### config.mk
export PLATFORM = ihp-sg13g2
export DESIGN_NAME = fifo_param
export DESIGN_NICKNAME = d
export VERILOG_FILES = /design/src/rtl/fifo_param.sv
export SDC_FILE = /design/constraint.sdc
export NUM_CORES = 1
export LEC_CHECK = 0
export BUFFER_PORTS_ARGS = -buffer_cell sg13g2_buf_2
export CAP_MARGIN = 30
export CORE_ASPECT_RATIO = 0.5
export CORE_MARGIN = 25
export CORE_UTILIZATION = 30
export CTS_BUF_LIST = sg13g2_buf_4 sg13g2_buf_8
export DETAILED_ROUTE_END_ITERATION = 10
export MAX_ROUTING_LAYER = Metal4
export PLACE_DENSITY = 0.5
export SETUP_SLACK_MARGIN = 0.5
export SLEW_MARGIN = 20
export SYNTH_ARGS = -nofsm -noshare
export SYNTH_HDL_FRONTEND = slang
export SYNTH_SLANG_ARGS = --single-unit
### constraint.sdc
create_clock -name clk -period 1.5 [get_ports clk]
set_clock_uncertainty 0.1 [all_clocks]
set_input_delay 0.075 -clock clk [delete_from_list [all_inputs] [get_ports clk]]
set_output_delay 0.075 -clock clk [all_outputs]
set_load 0.02 [all_outputs]
### src/rtl/fifo_param.sv
// Parametrised single-clock FIFO with full-depth usage, occupancy count, threshold flags,
// a read-data-valid strobe and sticky overflow/underflow error flags.
module fifo_param #(
    parameter int DATA_W    = 8,
    parameter int ADDR_W    = 4,
    parameter int AF_THRESH = 12,
    parameter int AE_THRESH = 4
) (
    input  logic              clk,
    input  logic              reset,
    input  logic              wr_en,
    input  logic [DATA_W-1:0] data_in,
    input  logic              rd_en,
    output logic [DATA_W-1:0] data_out,
    output logic              rd_valid,
    output logic              full,
    output logic              empty,
    output logic              almost_full,
    output logic              almost_empty,
    output logic [ADDR_W:0]   count,
    output logic              overflow,
    output logic              underflow,
    input  logic              err_clr
);

    localparam int DEPTH = 1 << ADDR_W;
    localparam logic [ADDR_W:0] AF_LVL = (ADDR_W + 1)'(AF_THRESH);
    localparam logic [ADDR_W:0] AE_LVL = (ADDR_W + 1)'(AE_THRESH);

    logic [DATA_W-1:0] mem_q [DEPTH];

    logic [ADDR_W:0]   wptr_q, wptr_d;
    logic [ADDR_W:0]   rptr_q, rptr_d;
    logic [DATA_W-1:0] data_out_q, data_out_d;
    logic              rd_valid_q, rd_valid_d;
    logic              overflow_q, overflow_d;
    logic              underflow_q, underflow_d;

    logic              wr_accept;
    logic              rd_accept;
    logic [ADDR_W:0]   count_w;

    // The extra wrap bit on each pointer lets full and empty be told apart with no lost slot.
    assign count_w = wptr_q - rptr_q;
    assign empty   = (wptr_q == rptr_q);
    assign full    = (wptr_q[ADDR_W] != rptr_q[ADDR_W]) &&
                     (wptr_q[ADDR_W-1:0] == rptr_q[ADDR_W-1:0]);

    assign wr_accept = wr_en && !full;
    assign rd_accept = rd_en && !empty;

    always_comb begin
        wptr_d      = wptr_q;
        rptr_d      = rptr_q;
        data_out_d  = data_out_q;
        rd_valid_d  = 1'b0;
        overflow_d  = overflow_q;
        underflow_d = underflow_q;

        if (wr_accept) begin
            wptr_d = wptr_q + 1'b1;
        end
        if (rd_accept) begin
            rptr_d     = rptr_q + 1'b1;
            data_out_d = mem_q[rptr_q[ADDR_W-1:0]];
            rd_valid_d = 1'b1;
        end

        // A new error in the same cycle as err_clr must survive the clear.
        if (err_clr) begin
            overflow_d  = 1'b0;
            underflow_d = 1'b0;
        end
        if (wr_en && full) begin
            overflow_d = 1'b1;
        end
        if (rd_en && empty) begin
            underflow_d = 1'b1;
        end
    end

    always_ff @(posedge clk or negedge reset) begin
        if (!reset) begin
            wptr_q      <= '0;
            rptr_q      <= '0;
            data_out_q  <= '0;
            rd_valid_q  <= 1'b0;
            overflow_q  <= 1'b0;
            underflow_q <= 1'b0;
        end else begin
            wptr_q      <= wptr_d;
            rptr_q      <= rptr_d;
            data_out_q  <= data_out_d;
            rd_valid_q  <= rd_valid_d;
            overflow_q  <= overflow_d;
            underflow_q <= underflow_d;
        end
    end

    always_ff @(posedge clk) begin
        if (wr_accept) begin
            mem_q[wptr_q[ADDR_W-1:0]] <= data_in;
        end
    end

    assign data_out     = data_out_q;
    assign rd_valid     = rd_valid_q;
    assign count        = count_w;
    assign almost_full  = (count_w >= AF_LVL);
    assign almost_empty = (count_w <= AE_LVL);
    assign overflow     = overflow_q;
    assign underflow    = underflow_q;

endmodule
# Word-level counts from Yosys, hierarchy flattened
# Memories as Yosys holds them, arrays and structs flattened. A register that Yosys moved wholly into a read port is not among the register bits.
# Index checks and enable logic that the tools add are counted.
# op_classes
magnitude_cmp,2
reduce_logical,10
addsub,3
eq_ne,3
mux,6
# ops
operator,count
$add A5 B1 Y5 const B,2
$mux W1,6
$eq A5 B5 Y1,1
$ge A5 B4 Y1 const B,1
$le A5 B3 Y1 const B,1
$logic_and A1 B1 Y1,5
$sub A5 B5 Y5,1
$eq A4 B4 Y1,1
$reduce_bool A2 Y1,2
$logic_not A1 Y1,3
$ne A1 B1 Y1,1
# totals
ram_bits,128
mem_count,1
register_bits,13
inputBits,13
# mem_list
memory,depth,word_bits,rd,rd_clocked_by_memory_dff,wr,line,source
mem_q,16,8,1,1,1,30,logic [DATA_W-1:0] mem_q [DEPTH];

# Longest topological paths before layout
# Gate-level depths: netlist of the first run.
# depth
word_depth,6
ltp_mapped,9

# Least setup slack after synthesis of the first run
# Ideal clock, no wire load.
# synth_path
path_type,reg-to-reg
startpoint,reg wptr_q[1]
endpoint,mem mem_q[2][6]
stages_incl_launch_ff,10
setup_ns,0.122
path_slack_ns,0.064
required_time_ns,1.278
path_buffers,3
arrival_ns,1.214
cell_sequence,dfrbpq_1 buf_8 xnor2_1 and4_1 and2_1 buf_4 nand3b_1 nand2b_1 buf_4 mux2_1
# synth_via
elab_chain_len,6
# synth_rtl
element,line,source
"start, declared",32,"logic [ADDR_W:0] wptr_q, wptr_d;"
"start signal, assigned",91,wptr_q <= wptr_d;
$eq A4 B4 Y1,47,(wptr_q[ADDR_W-1:0] == rptr_q[ADDR_W-1:0]);
$logic_and A1 B1 Y1,46,assign full = (wptr_q[ADDR_W] != rptr_q[ADDR_W]) &&
via full,16,"output logic full,"
$logic_not A1 Y1,49,assign wr_accept = wr_en && !full;
$logic_and A1 B1 Y1,49,
$mux W1,101,if (wr_accept) begin
$mux W1 (not written as such),102,mem_q[wptr_q[ADDR_W-1:0]] <= data_in;
"end, declared",30,
# The timed path passes the listed nets, and every way through them passes these cells.

# Worst setup path after layout of the first run
# layout_path
startpoint,reg wptr_q[0]
endpoint,out almost_full
# layout_via
elab_chain_len,2
# layout_rtl
element,line,source
$sub A5 B5 Y5,44,assign count_w = wptr_q - rptr_q;
$ge A5 B4 Y1,109,assign almost_full = (count_w >= AF_LVL);
"end, declared",18,"output logic almost_full,"
# Every way passes these cells.

==> results of run 1 <==
==> area by class of cell <==
| cell class | count | area [um2] |
|---|---|---|
| inverters | 7 | 56.25 |
| clock inverters | 11 | 59.88 |
| flip-flops and latches | 149 | 7305 |
| repair buffers | 139 | 1952 |
| fillers | 2387 | 24190 |
| clock buffers | 49 | 1156 |
| multi-input cells | 271 | 4837 |
| tie cells | 128 | 929.0 |
==> worst max-delay path by stage <==
stage,start,endpoint,slack [ns]
2_1_floorplan,wptr_q[0]$_DFFE_PN0P_,mem_q[2][6]$_DFFE_PP_,0.11
3_3_place_gp,rptr_q[0]$_DFFE_PN0P_,data_out[4]$_DFFE_PN0P_,-0.01
3_5_place_dp,rptr_q[0]$_DFFE_PN0P_,data_out[3]$_DFFE_PN0P_,-0.02
4_1_cts,wptr_q[0]$_DFFE_PN0P_,almost_full,-0.09
5_1_grt,wptr_q[0]$_DFFE_PN0P_,almost_full,-0.20
6_report,wptr_q[0]$_DFFE_PN0P_,almost_full,-0.08
==> placed cells by master, fill, tap and decap left out, types with 10 or more instances in the layout <==
cell,n
xnor2_1,12
dfrbpq_1,146
a22oi_1,18
a21o_1,10
mux2_1,128
mux4_1,32
inv_1,16
tiehi,128
a21oi_2,11
buf_1,49
buf_2,40
buf_8,83
nand2_2,10
==> stage by stage <==
step	cell area, um2	power, W
floorplan	13800	0.01249
global placement	14230	0.01392
detailed placement	14230	0.01395
CTS	16170	0.01835
global route	16300	0.01925
finish	16300	0.01837
==> worst register-to-register path, delay by kind of cell, from the launching register on <==
family,cells,stage delay [ns]
flops,1,0.19
xor+xnor,1,0.10
simple gates,4,0.61
mux,1,0.15
buf+inv,2,0.18
==> kinds of logic (layout without fill, tap and decap cells) <==
family / count (synthesis) / after routing / synth area share (%)
DFF: 149 / 149 / 57.91
other: 1 / 128 / 0.05758
xor gates and xnor gates: 18 / 18 / 2.073
AOI/OAI and AO/OA: 42 / 42 / 3.608
and+or+nand+nor: 51 / 51 / 3.584
buffers and inverters: 59 / 206 / 4.664
muxes: 160 / 160 / 28.10
==> registers in the layout, summed over array words and instances (netlist names) <==
| signal | count |
|---|---|
| wptr_q | 5 |
| rd_valid | 1 |
| underflow | 1 |
| data_out | 8 |
| mem_q | 128 |
| overflow | 1 |
| rptr_q | 5 |
==> Yosys cell counts (all sizes together) <==
master,number,area [um2]
and3,1,12.70
nand3b,1,12.70
nand2b,6,54.43
a22oi,18,195.3
nand2,14,101.6
inv,7,38.10
a21oi,12,114.3
nor2b,9,81.65
nor4,1,21.77
mux4,32,1219
xnor2,12,174.2
dfrbpq,149,7299
or2,1,9.072
and4,1,14.52
xor2,6,87.09
nand4,3,32.66
nand3,3,27.22
tiehi,1,7.258
mux2,128,2322
nor2,9,65.32
and2,2,18.14
buf,52,549.8
o21ai,2,18.14
a21o,10,127.0
==> layer usage <==
layer,up-vias,track usage (%)
Metal5,-,-
Metal4,0,0
Metal3,11,9.156
Metal2,1933,10.07
Metal1,2296,-
==> report_power, final <==
| part | internal, W | switching [W] | total (W) |
|---|---|---|---|
| clock network | 0.00241 | 0.00126 | 0.00367 |
| logic | 0.00363 | 0.00247 | 0.00609 |
| registers | 0.00797 | 0.000633 | 0.00860 |
==> repair_timing <==
item,CTS,global route
setup buffers,15,5
pin swaps,14,8
endpoints found under the setup margin,157,158
hold endpoints to repair,22,0
gates resized for setup,58,13
gates cloned,0,0
hold buffers,8,0
==> impl_metrics.ini, run 1 <==
[run_status]
run_status = complete, but fails checks
failed_checks = fanout limit, setup timing

[layout]
layout-drive-gt1-share_pct = 22.28
area_growth_pct = 29.28
final_core_util_pct = 40.25
stdcell_count = 754
final_nets = 758
antenna_cells = 0

[logic_synthesis]
ys_ff_latch = 149
avgSynthCellArea_um2 = 26.26
synth.distinct_cells = 28
yosys_warnings = 1
syn_inst = 480
netlist_area_um2 = 12600
yosysSeqAreaShare_pct = 57.91

[sta]
finalHoldViolCount = 0
finalCritPeriodShare_pct = 105.6
tns_ns = -0.1696
fmax_mhz = 631.0
fanout_violations = 1
rsz0062_at_grt = yes
worst_slack_ns = -0.08472
drv_slew = 0
hold_slack_ns = 0.04086
finalCriticalPeriod_ns = 1.585
worstMarginPinSlew_ns = 0.4743
setup_viol = 4
slew_headroom_pct = 81.08

[place]
dp_slack_ns = -0.02388
routabilityCongestion = 0.6245
io_buffer_count = 32
hpwl_um = 17280
dp_cells = 666

[detailed_routing]
routed-via-count = 4240
highest_layer = Metal4
wl_metal4_um = 59
finalWirelength_um = 23700
wl_metal3_um = 12210
route.detailed.drc = 0
wl_per_cell_um = 31.43
avgViaCountPerCell = 5.623
drt_iter0_drc = 98
wl_metal2_um = 11430
drtAntennaViolNets = 0
drtPass1Iterations = 4

[worst_setup_path]
reg2reg_to = mem_q[14][0]$_DFFE_PP_
ff2ff_path_depth = 8
endpoint_kind = output port
path_depth = 8
slowest_stage = dfrbpq_2
critPathArrivalTime_ns = 1.41
worstPathRequired_ns = 1.32
crit_path_max_incr_delay_ns = 0.19
path_max_fanout = 3
path_class = reg -> out
critPathLaunchType = flip-flop
reg2reg_slack_ns = 0.05
path_cells = buf_8 > nand2b_1 > o21ai_1 > a21oi_2 > a21oi_2 > xor2_1 > a21o_1 > buf_8
cp_num_buf_inv = 2
path_delay_family = compound AO/OA/AOI/OAI gates
r2r_start = wptr_q[0]$_DFFE_PN0P_

[cts]
insertion_delay_ns = 0.30
clock_sinks = 149
cts_tree = done
cts_max_level = 5
clockBufferDepth = 3
clk_pin_slew_ns = 0.03
clock-root-buffer = buf_8
cts_made_buffers = 49

[global_routing]
grt_pass1_vias = 4840
antenna_found_initial = 0
grt_pass1_wl_um = 36230
grt.overflow.total = 0
grt_max_degree = 17
grt_usage_pct = 6.630

[floorplanning]
coreArea_um2 = 40480
start_util_pct = 31.14
core.rowCount = 37
tap_cells = 0
io-pin-count = 33
die_w_um = 339.9
die_h_um = 194.9
die_area_um2 = 66260

[pwr]
leakagePower_nw = 1638
max-vdd-ir-drop_mv = 9.048
p_per_area_nw_per_um2 = 1127

[job]
cap_viol_max_count = 0

[worst_hold_path]
hold_end = mem_q[10][5]$_DFFE_PP_
min-delay-start = data_in[5]
holdPathStages = 3
min_path_type = in -> reg
(Power assumes the default switching activity.)
==> inputs of run 2 (changes only) <==
Settings changed: CORE_UTILIZATION 30 to 50, PLACE_DENSITY 0.5 to 0.75.
==> run 2 against run 1 <==
Net effect:
- total power rose by 0.20%
- largest cell class unchanged
- register-to-register slack worse by 0.06 ns
- setup slack improved by 0.056 ns
- routed wire length decreased by 2.3%
- highest routed layer unchanged
- non-clock buffer count grew 7
- via count grew 4.1%
- the run still ends with fanout limit, setup timing unresolved
- critical path depth grew 2
==> impl_metrics.ini, run 2 (same netlist as run 1, synthesis figures left out) <==
[detailed_routing]
wl_metal2_um = 12050
routed-via-count = 4412
avgViaCountPerCell = 5.798
wl_metal3_um = 10820
drtPass1Iterations = 4
wl_metal4_um = 281
drtAntennaViolNets = 0
wl_per_cell_um = 30.43
finalWirelength_um = 23160
drt_iter0_drc = 221
route.detailed.drc = 0

[pwr]
p_per_area_nw_per_um2 = 1132
leakagePower_nw = 667.8
p_sw_w = 0.004418
pwr-share-clk_pct = 20.0
p_int_w = 0.01398
max-vdd-ir-drop_mv = 27.14
comb_power_share_pct = 33.0
seqPwrFrac_pct = 47.0
p_sw_share_pct = 24.01

[sta]
worst_slack_ns = -0.02907
tns_ns = -0.06788
slew_headroom_pct = 89.35
fmax_mhz = 654.0
drv_slew = 0
rsz0062_at_grt = yes
finalHoldViolCount = 0
fanout_violations = 1
worstMarginPinSlew_ns = 0.2670
finalCriticalPeriod_ns = 1.529
setup_viol = 10
finalCritPeriodShare_pct = 101.9

[worst_setup_path]
critPathArrivalTime_ns = 1.35
worstPathRequired_ns = 1.32
critPathLaunchType = flip-flop
path_max_fanout = 3
path_class = reg -> out
reg2reg_slack_ns = -0.01
endpoint_kind = output port

[cts]
clockBufferDepth = 3
insertion_delay_ns = 0.30
cts_tree = done
cts_made_buffers = 49
clk_pin_slew_ns = 0.03
clock-root-buffer = buf_8
cts_max_level = 5
clock_sinks = 149

[global_routing]
grt.overflow.total = 0
grt_max_degree = 17
antenna_found_initial = 0
grt_pass1_vias = 4873
grt_pass1_wl_um = 35410
grt_usage_pct = 9.583

[place]
hpwl_um = 16040
io_buffer_count = 32
routabilityCongestion = 0.6190
dp_slack_ns = -0.03835
dpl_cell_area_um2 = 14120
dp_cells = 661

[layout]
final_common_cell = dfrbpq_1
antenna_cells = 0
largest_register_ffs = 128
stdcell_count = 761
layout-drive-gt1-share_pct = 22.34
final_nets = 765
n_fill_cell = 1024
layout_common_cells = dfrbpq_1 (146), mux2_1 (128), tiehi (128)
final_area_um2 = 16260
area_growth_pct = 29.01

[run_status]
run_status = complete, but fails checks
failed_checks = fanout limit, setup timing

[worst_hold_path]
min_path_type = in -> reg

[floorplanning]
core.rowCount = 29
coreArea_um2 = 24520
die_h_um = 162.3
start_util_pct = 51.41
die_area_um2 = 44550
tap_cells = 0
io-pin-count = 33
die_w_um = 274.5

[job]
cap_viol_max_count = 0
==> run 2: worst paths after layout <==
kind / start / endpoint / depth (start not counted)
worst max-delay path: wptr_q[1]$_DFFE_PN0P_ / almost_empty / 10
worst min-delay path: data_in[0] / mem_q[14][0]$_DFFE_PP_ / 3
worst max register to register: rptr_q[1]$_DFFE_PN0P_ / mem_q[15][2]$_DFFE_PP_ / 9
worst min register to register: rptr_q[4]$_DFFE_PN0P_ / rptr_q[4]$_DFFE_PN0P_ / 1
max in group asynchronous: reset / wptr_q[4]$_DFFE_PN0P_ / 3
min in group asynchronous: reset / wptr_q[2]$_DFFE_PN0P_ / 2
==> run 2: area by class of cell <==
class	instances	area (um2)	area share [%]
tie cells	128	929.0	5.713
flip-flops and latches	149	7305	44.92
inverters	7	52.62	0.3236
clock inverters	11	59.88	0.3682
multi-input cells	271	4828	29.69
repair buffers	146	1931	11.87
clock buffers	49	1156	7.108
==> run 2: what timing repair did <==
item                                    CTS  global route
gates cloned                              0             0
hold buffers                              9             0
endpoints found under the setup margin  158           158
gates resized for setup                  48            37
pin swaps                                13            10
endpoints found under the hold margin    28             0
setup buffers                            18            13
==> run 2: power groups by stage <==
stage	logic, W	registers (W)	clock network (W)
floorplan	0.00403	0.00846	0
global placement	0.00504	0.00862	0
detailed placement	0.00513	0.00867	0
CTS	0.00575	0.00865	0.00369
global route	0.00650	0.00879	0.00391
finish	0.00607	0.00865	0.00369
==> run 2: critical path, cell delays in order (launching register included) <==
cell and delay, ns:
dfrbpq_2 0.19, buf_8 0.07, nor2b_2 0.09, o21ai_1 0.06, buf_2 0.10, buf_1 0.07
buf_1 0.07, xnor2_1 0.12, a21oi_1 0.08, nor2b_1 0.11, buf_2 0.11
==> run 2: metrics by stage <==
step / hold WS [ns] / total power [W] / utilization [%]
after floorplan: 0.07201 / 0.01249 / -
after CTS: 0.03156 / 0.01809 / 64.87
after detailed placement: 0.1713 / 0.01380 / 57.58
after global routing: 0.03231 / 0.01920 / 66.32
final: 0.03366 / 0.01840 / 66.32
after global placement: 0.1644 / 0.01366 / 57.58
==> run 2: layer usage <==
| layer | vias up | share of wire [%] | track usage [%] |
|---|---|---|---|
| Metal3 | 48 | 47 | 11.80 |
| Metal5 | - | 0 | - |
| Metal4 | 0 | 1.2 | 0 |
| Metal1 | 2310 | - | - |
| Metal2 | 2054 | 52 | 16.28 |
==> inputs of run 3 (changes only) <==
==> constraint.sdc (replaced) <==
create_clock -name clk -period 1.4 [get_ports clk]
set_clock_uncertainty 0.1 [all_clocks]
set_input_delay 0 -clock clk [delete_from_list [all_inputs] [get_ports clk]]
set_output_delay 0 -clock clk [all_outputs]
set_load 0.02 [all_outputs]
==> run 3 against run 2 <==
Net effect:
- the flow still finishes with violations (fanout limit, setup timing)
- sequential cell count unchanged
- setup slack worse by 0.073 ns
- combinational power rose by 9.7%
- hold slack better by 0.094 ns
- global-route usage up 0.26 points
- first-iteration DRC count grew 12%
- via count decreased by 1.1%
- critical path type is now reg -> reg
- highest routed layer unchanged
==> impl_metrics.ini, run 3 (same netlist as run 1, synthesis figures left out) <==
[sta]
worst_slack_ns = -0.1024
finalHoldViolCount = 0
hold_slack_ns = 0.1278
finalCritPeriodShare_pct = 107.3
fanout_violations = 1
setup_viol = 122
drv_slew = 0
slew_headroom_pct = 82.55
fmax_mhz = 665.6
tns_ns = -6.590
finalCriticalPeriod_ns = 1.502
worstMarginPinSlew_ns = 0.4375
rsz0062_at_grt = yes

[pwr]
max-vdd-ir-drop_mv = 11.41
p_sw_share_pct = 24.14
comb_power_share_pct = 33.6
leakagePower_nw = 656.2
p_sw_w = 0.004791
pwr-share-clk_pct = 19.9
p_per_area_nw_per_um2 = 1221
p_int_w = 0.01506
seqPwrFrac_pct = 46.5

[floorplanning]
tap_cells = 0
coreArea_um2 = 24520
die_w_um = 274.5
core.rowCount = 29
die_area_um2 = 44550
die_h_um = 162.3
io-pin-count = 33
start_util_pct = 51.41

[global_routing]
grt_usage_pct = 9.844
antenna_found_initial = 0
grt_max_degree = 17
grt_pass1_vias = 4866
grt.overflow.total = 0
grt_pass1_wl_um = 36140

[detailed_routing]
drt_iter0_drc = 247
finalWirelength_um = 23710
drtAntennaViolNets = 0
drtPass1Iterations = 4
route.detailed.drc = 0
routed-via-count = 4364
avgViaCountPerCell = 5.735
wl_per_cell_um = 31.16

[worst_setup_path]
critPathLaunchType = flip-flop
critical_path.startpoint = rptr_q[1]$_DFFE_PN0P_
r2r_start = rptr_q[1]$_DFFE_PN0P_
critPathArrivalTime_ns = 1.58
slowest_stage = and3_2
path_cells = buf_1 > xnor2_1 > and4_1 > buf_2 > a21oi_2 > and3_2 > nand2b_1 > buf_8 > mux2_1
endpoint_kind = flip-flop
crit_path_max_incr_delay_ns = 0.21
path_max_fanout = 7
worstPathRequired_ns = 1.48
cp_num_buf_inv = 3
path_delay_family = simple AND/OR/NAND/NOR gates
path_class = reg -> reg

[layout]
largest_register_ffs = 128
layout-drive-gt1-share_pct = 22.34
area_growth_pct = 28.93
antenna_cells = 0
layout_common_cells = dfrbpq_1 (146), mux2_1 (128), tiehi (128)
final_core_util_pct = 66.28
final_nets = 765
final_common_cell = dfrbpq_1

[cts]
clockBufferDepth = 3
insertion_delay_ns = 0.30
clock_sinks = 149
clock-root-buffer = buf_8
cts_made_buffers = 49
clk_pin_slew_ns = 0.03
cts_max_level = 5
cts_tree = done

[worst_hold_path]
min-delay-start = wr_en
min_path_type = in -> reg

[place]
hpwl_um = 16310
dp_slack_ns = -0.01443
io_buffer_count = 32
routabilityCongestion = 0.6111

[job]
cap_viol_max_count = 0

[run_status]
run_status = complete, but fails checks
failed_checks = fanout limit, setup timing
[run 3: cell count changes in the layout (fill, tap and decap cells not counted), sizes merged]
cell         change
buf              -3
dlygate4sd3      +3
[run 3: final cells by class]
class,instances,area [um2]
fillers,1077,8268
flip-flops and latches,149,7305
multi-input cells,271,4801
repair buffers,146,1956
clock buffers,49,1156
tie cells,128,929.0
clock inverters,11,59.88
inverters,7,45.36
[run 3: per-layer routing]
layer | GRT usage [%] | share of wire (%) | up-vias | wire length [um]
Metal1 | - | - | 2307 | -
Metal2 | 16.06 | 50 | 2018 | 11810
Metal3 | 12.60 | 49 | 39 | 11690
Metal4 | 0.03915 | 0.91 | 0 | 215
Metal5 | - | 0 | - | 0
[run 3: tightest hold or removal path, cell delays in order]
cell	delay, ns
buf_2	0.07
nand3b_1	0.09
or2_1	0.12
buf_2	0.09
mux2_1	0.09
[run 3: path summary, 6_finish.rpt]
path / cells past startpoint / slack, ns / to
hold reg to reg: 1 / 0.19 / wptr_q[4]$_DFFE_PN0P_
setup / recovery: 9 / -0.10 / mem_q[15][2]$_DFFE_PP_
max in group asynchronous: 3 / 0.62 / data_out[1]$_DFFE_PN0P_
setup reg to reg: 9 / -0.10 / mem_q[15][2]$_DFFE_PP_
min in group asynchronous: 2 / 0.23 / data_out[3]$_DFFE_PN0P_
hold / removal: 5 / 0.13 / mem_q[14][4]$_DFFE_PP_
[run 3: timing repair]
item / 4_1_cts / 5_1_grt
endpoints found under the hold margin: 93 / 0
setup buffers: 18 / 6
resized for setup: 49 / 9
hold buffers: 12 / 0
endpoints found under the setup margin: 158 / 158
pin swaps: 11 / 7
gates cloned: 0 / 0
[run 3: power by group through the flow]
stage	Combinational, W	Clock, W	Sequential, W
3_5_place_dp	0.00571	0	0.00927
5_1_grt	0.00715	0.00418	0.00938
4_1_cts	0.00652	0.00397	0.00923
3_3_place_gp	0.00563	0	0.00922
2_1_floorplan	0.00432	0	0.00907
6_report	0.00666	0.00395	0.00924
[run 3: metrics by stage]
stage	cell area, um2	power [W]	instances
floorplan	13800	0.01338	607
global placement	14260	0.01485	665
detailed placement	14260	0.01498	665
CTS	16160	0.01973	755
global route	16250	0.02070	761
finish	16250	0.01985	761
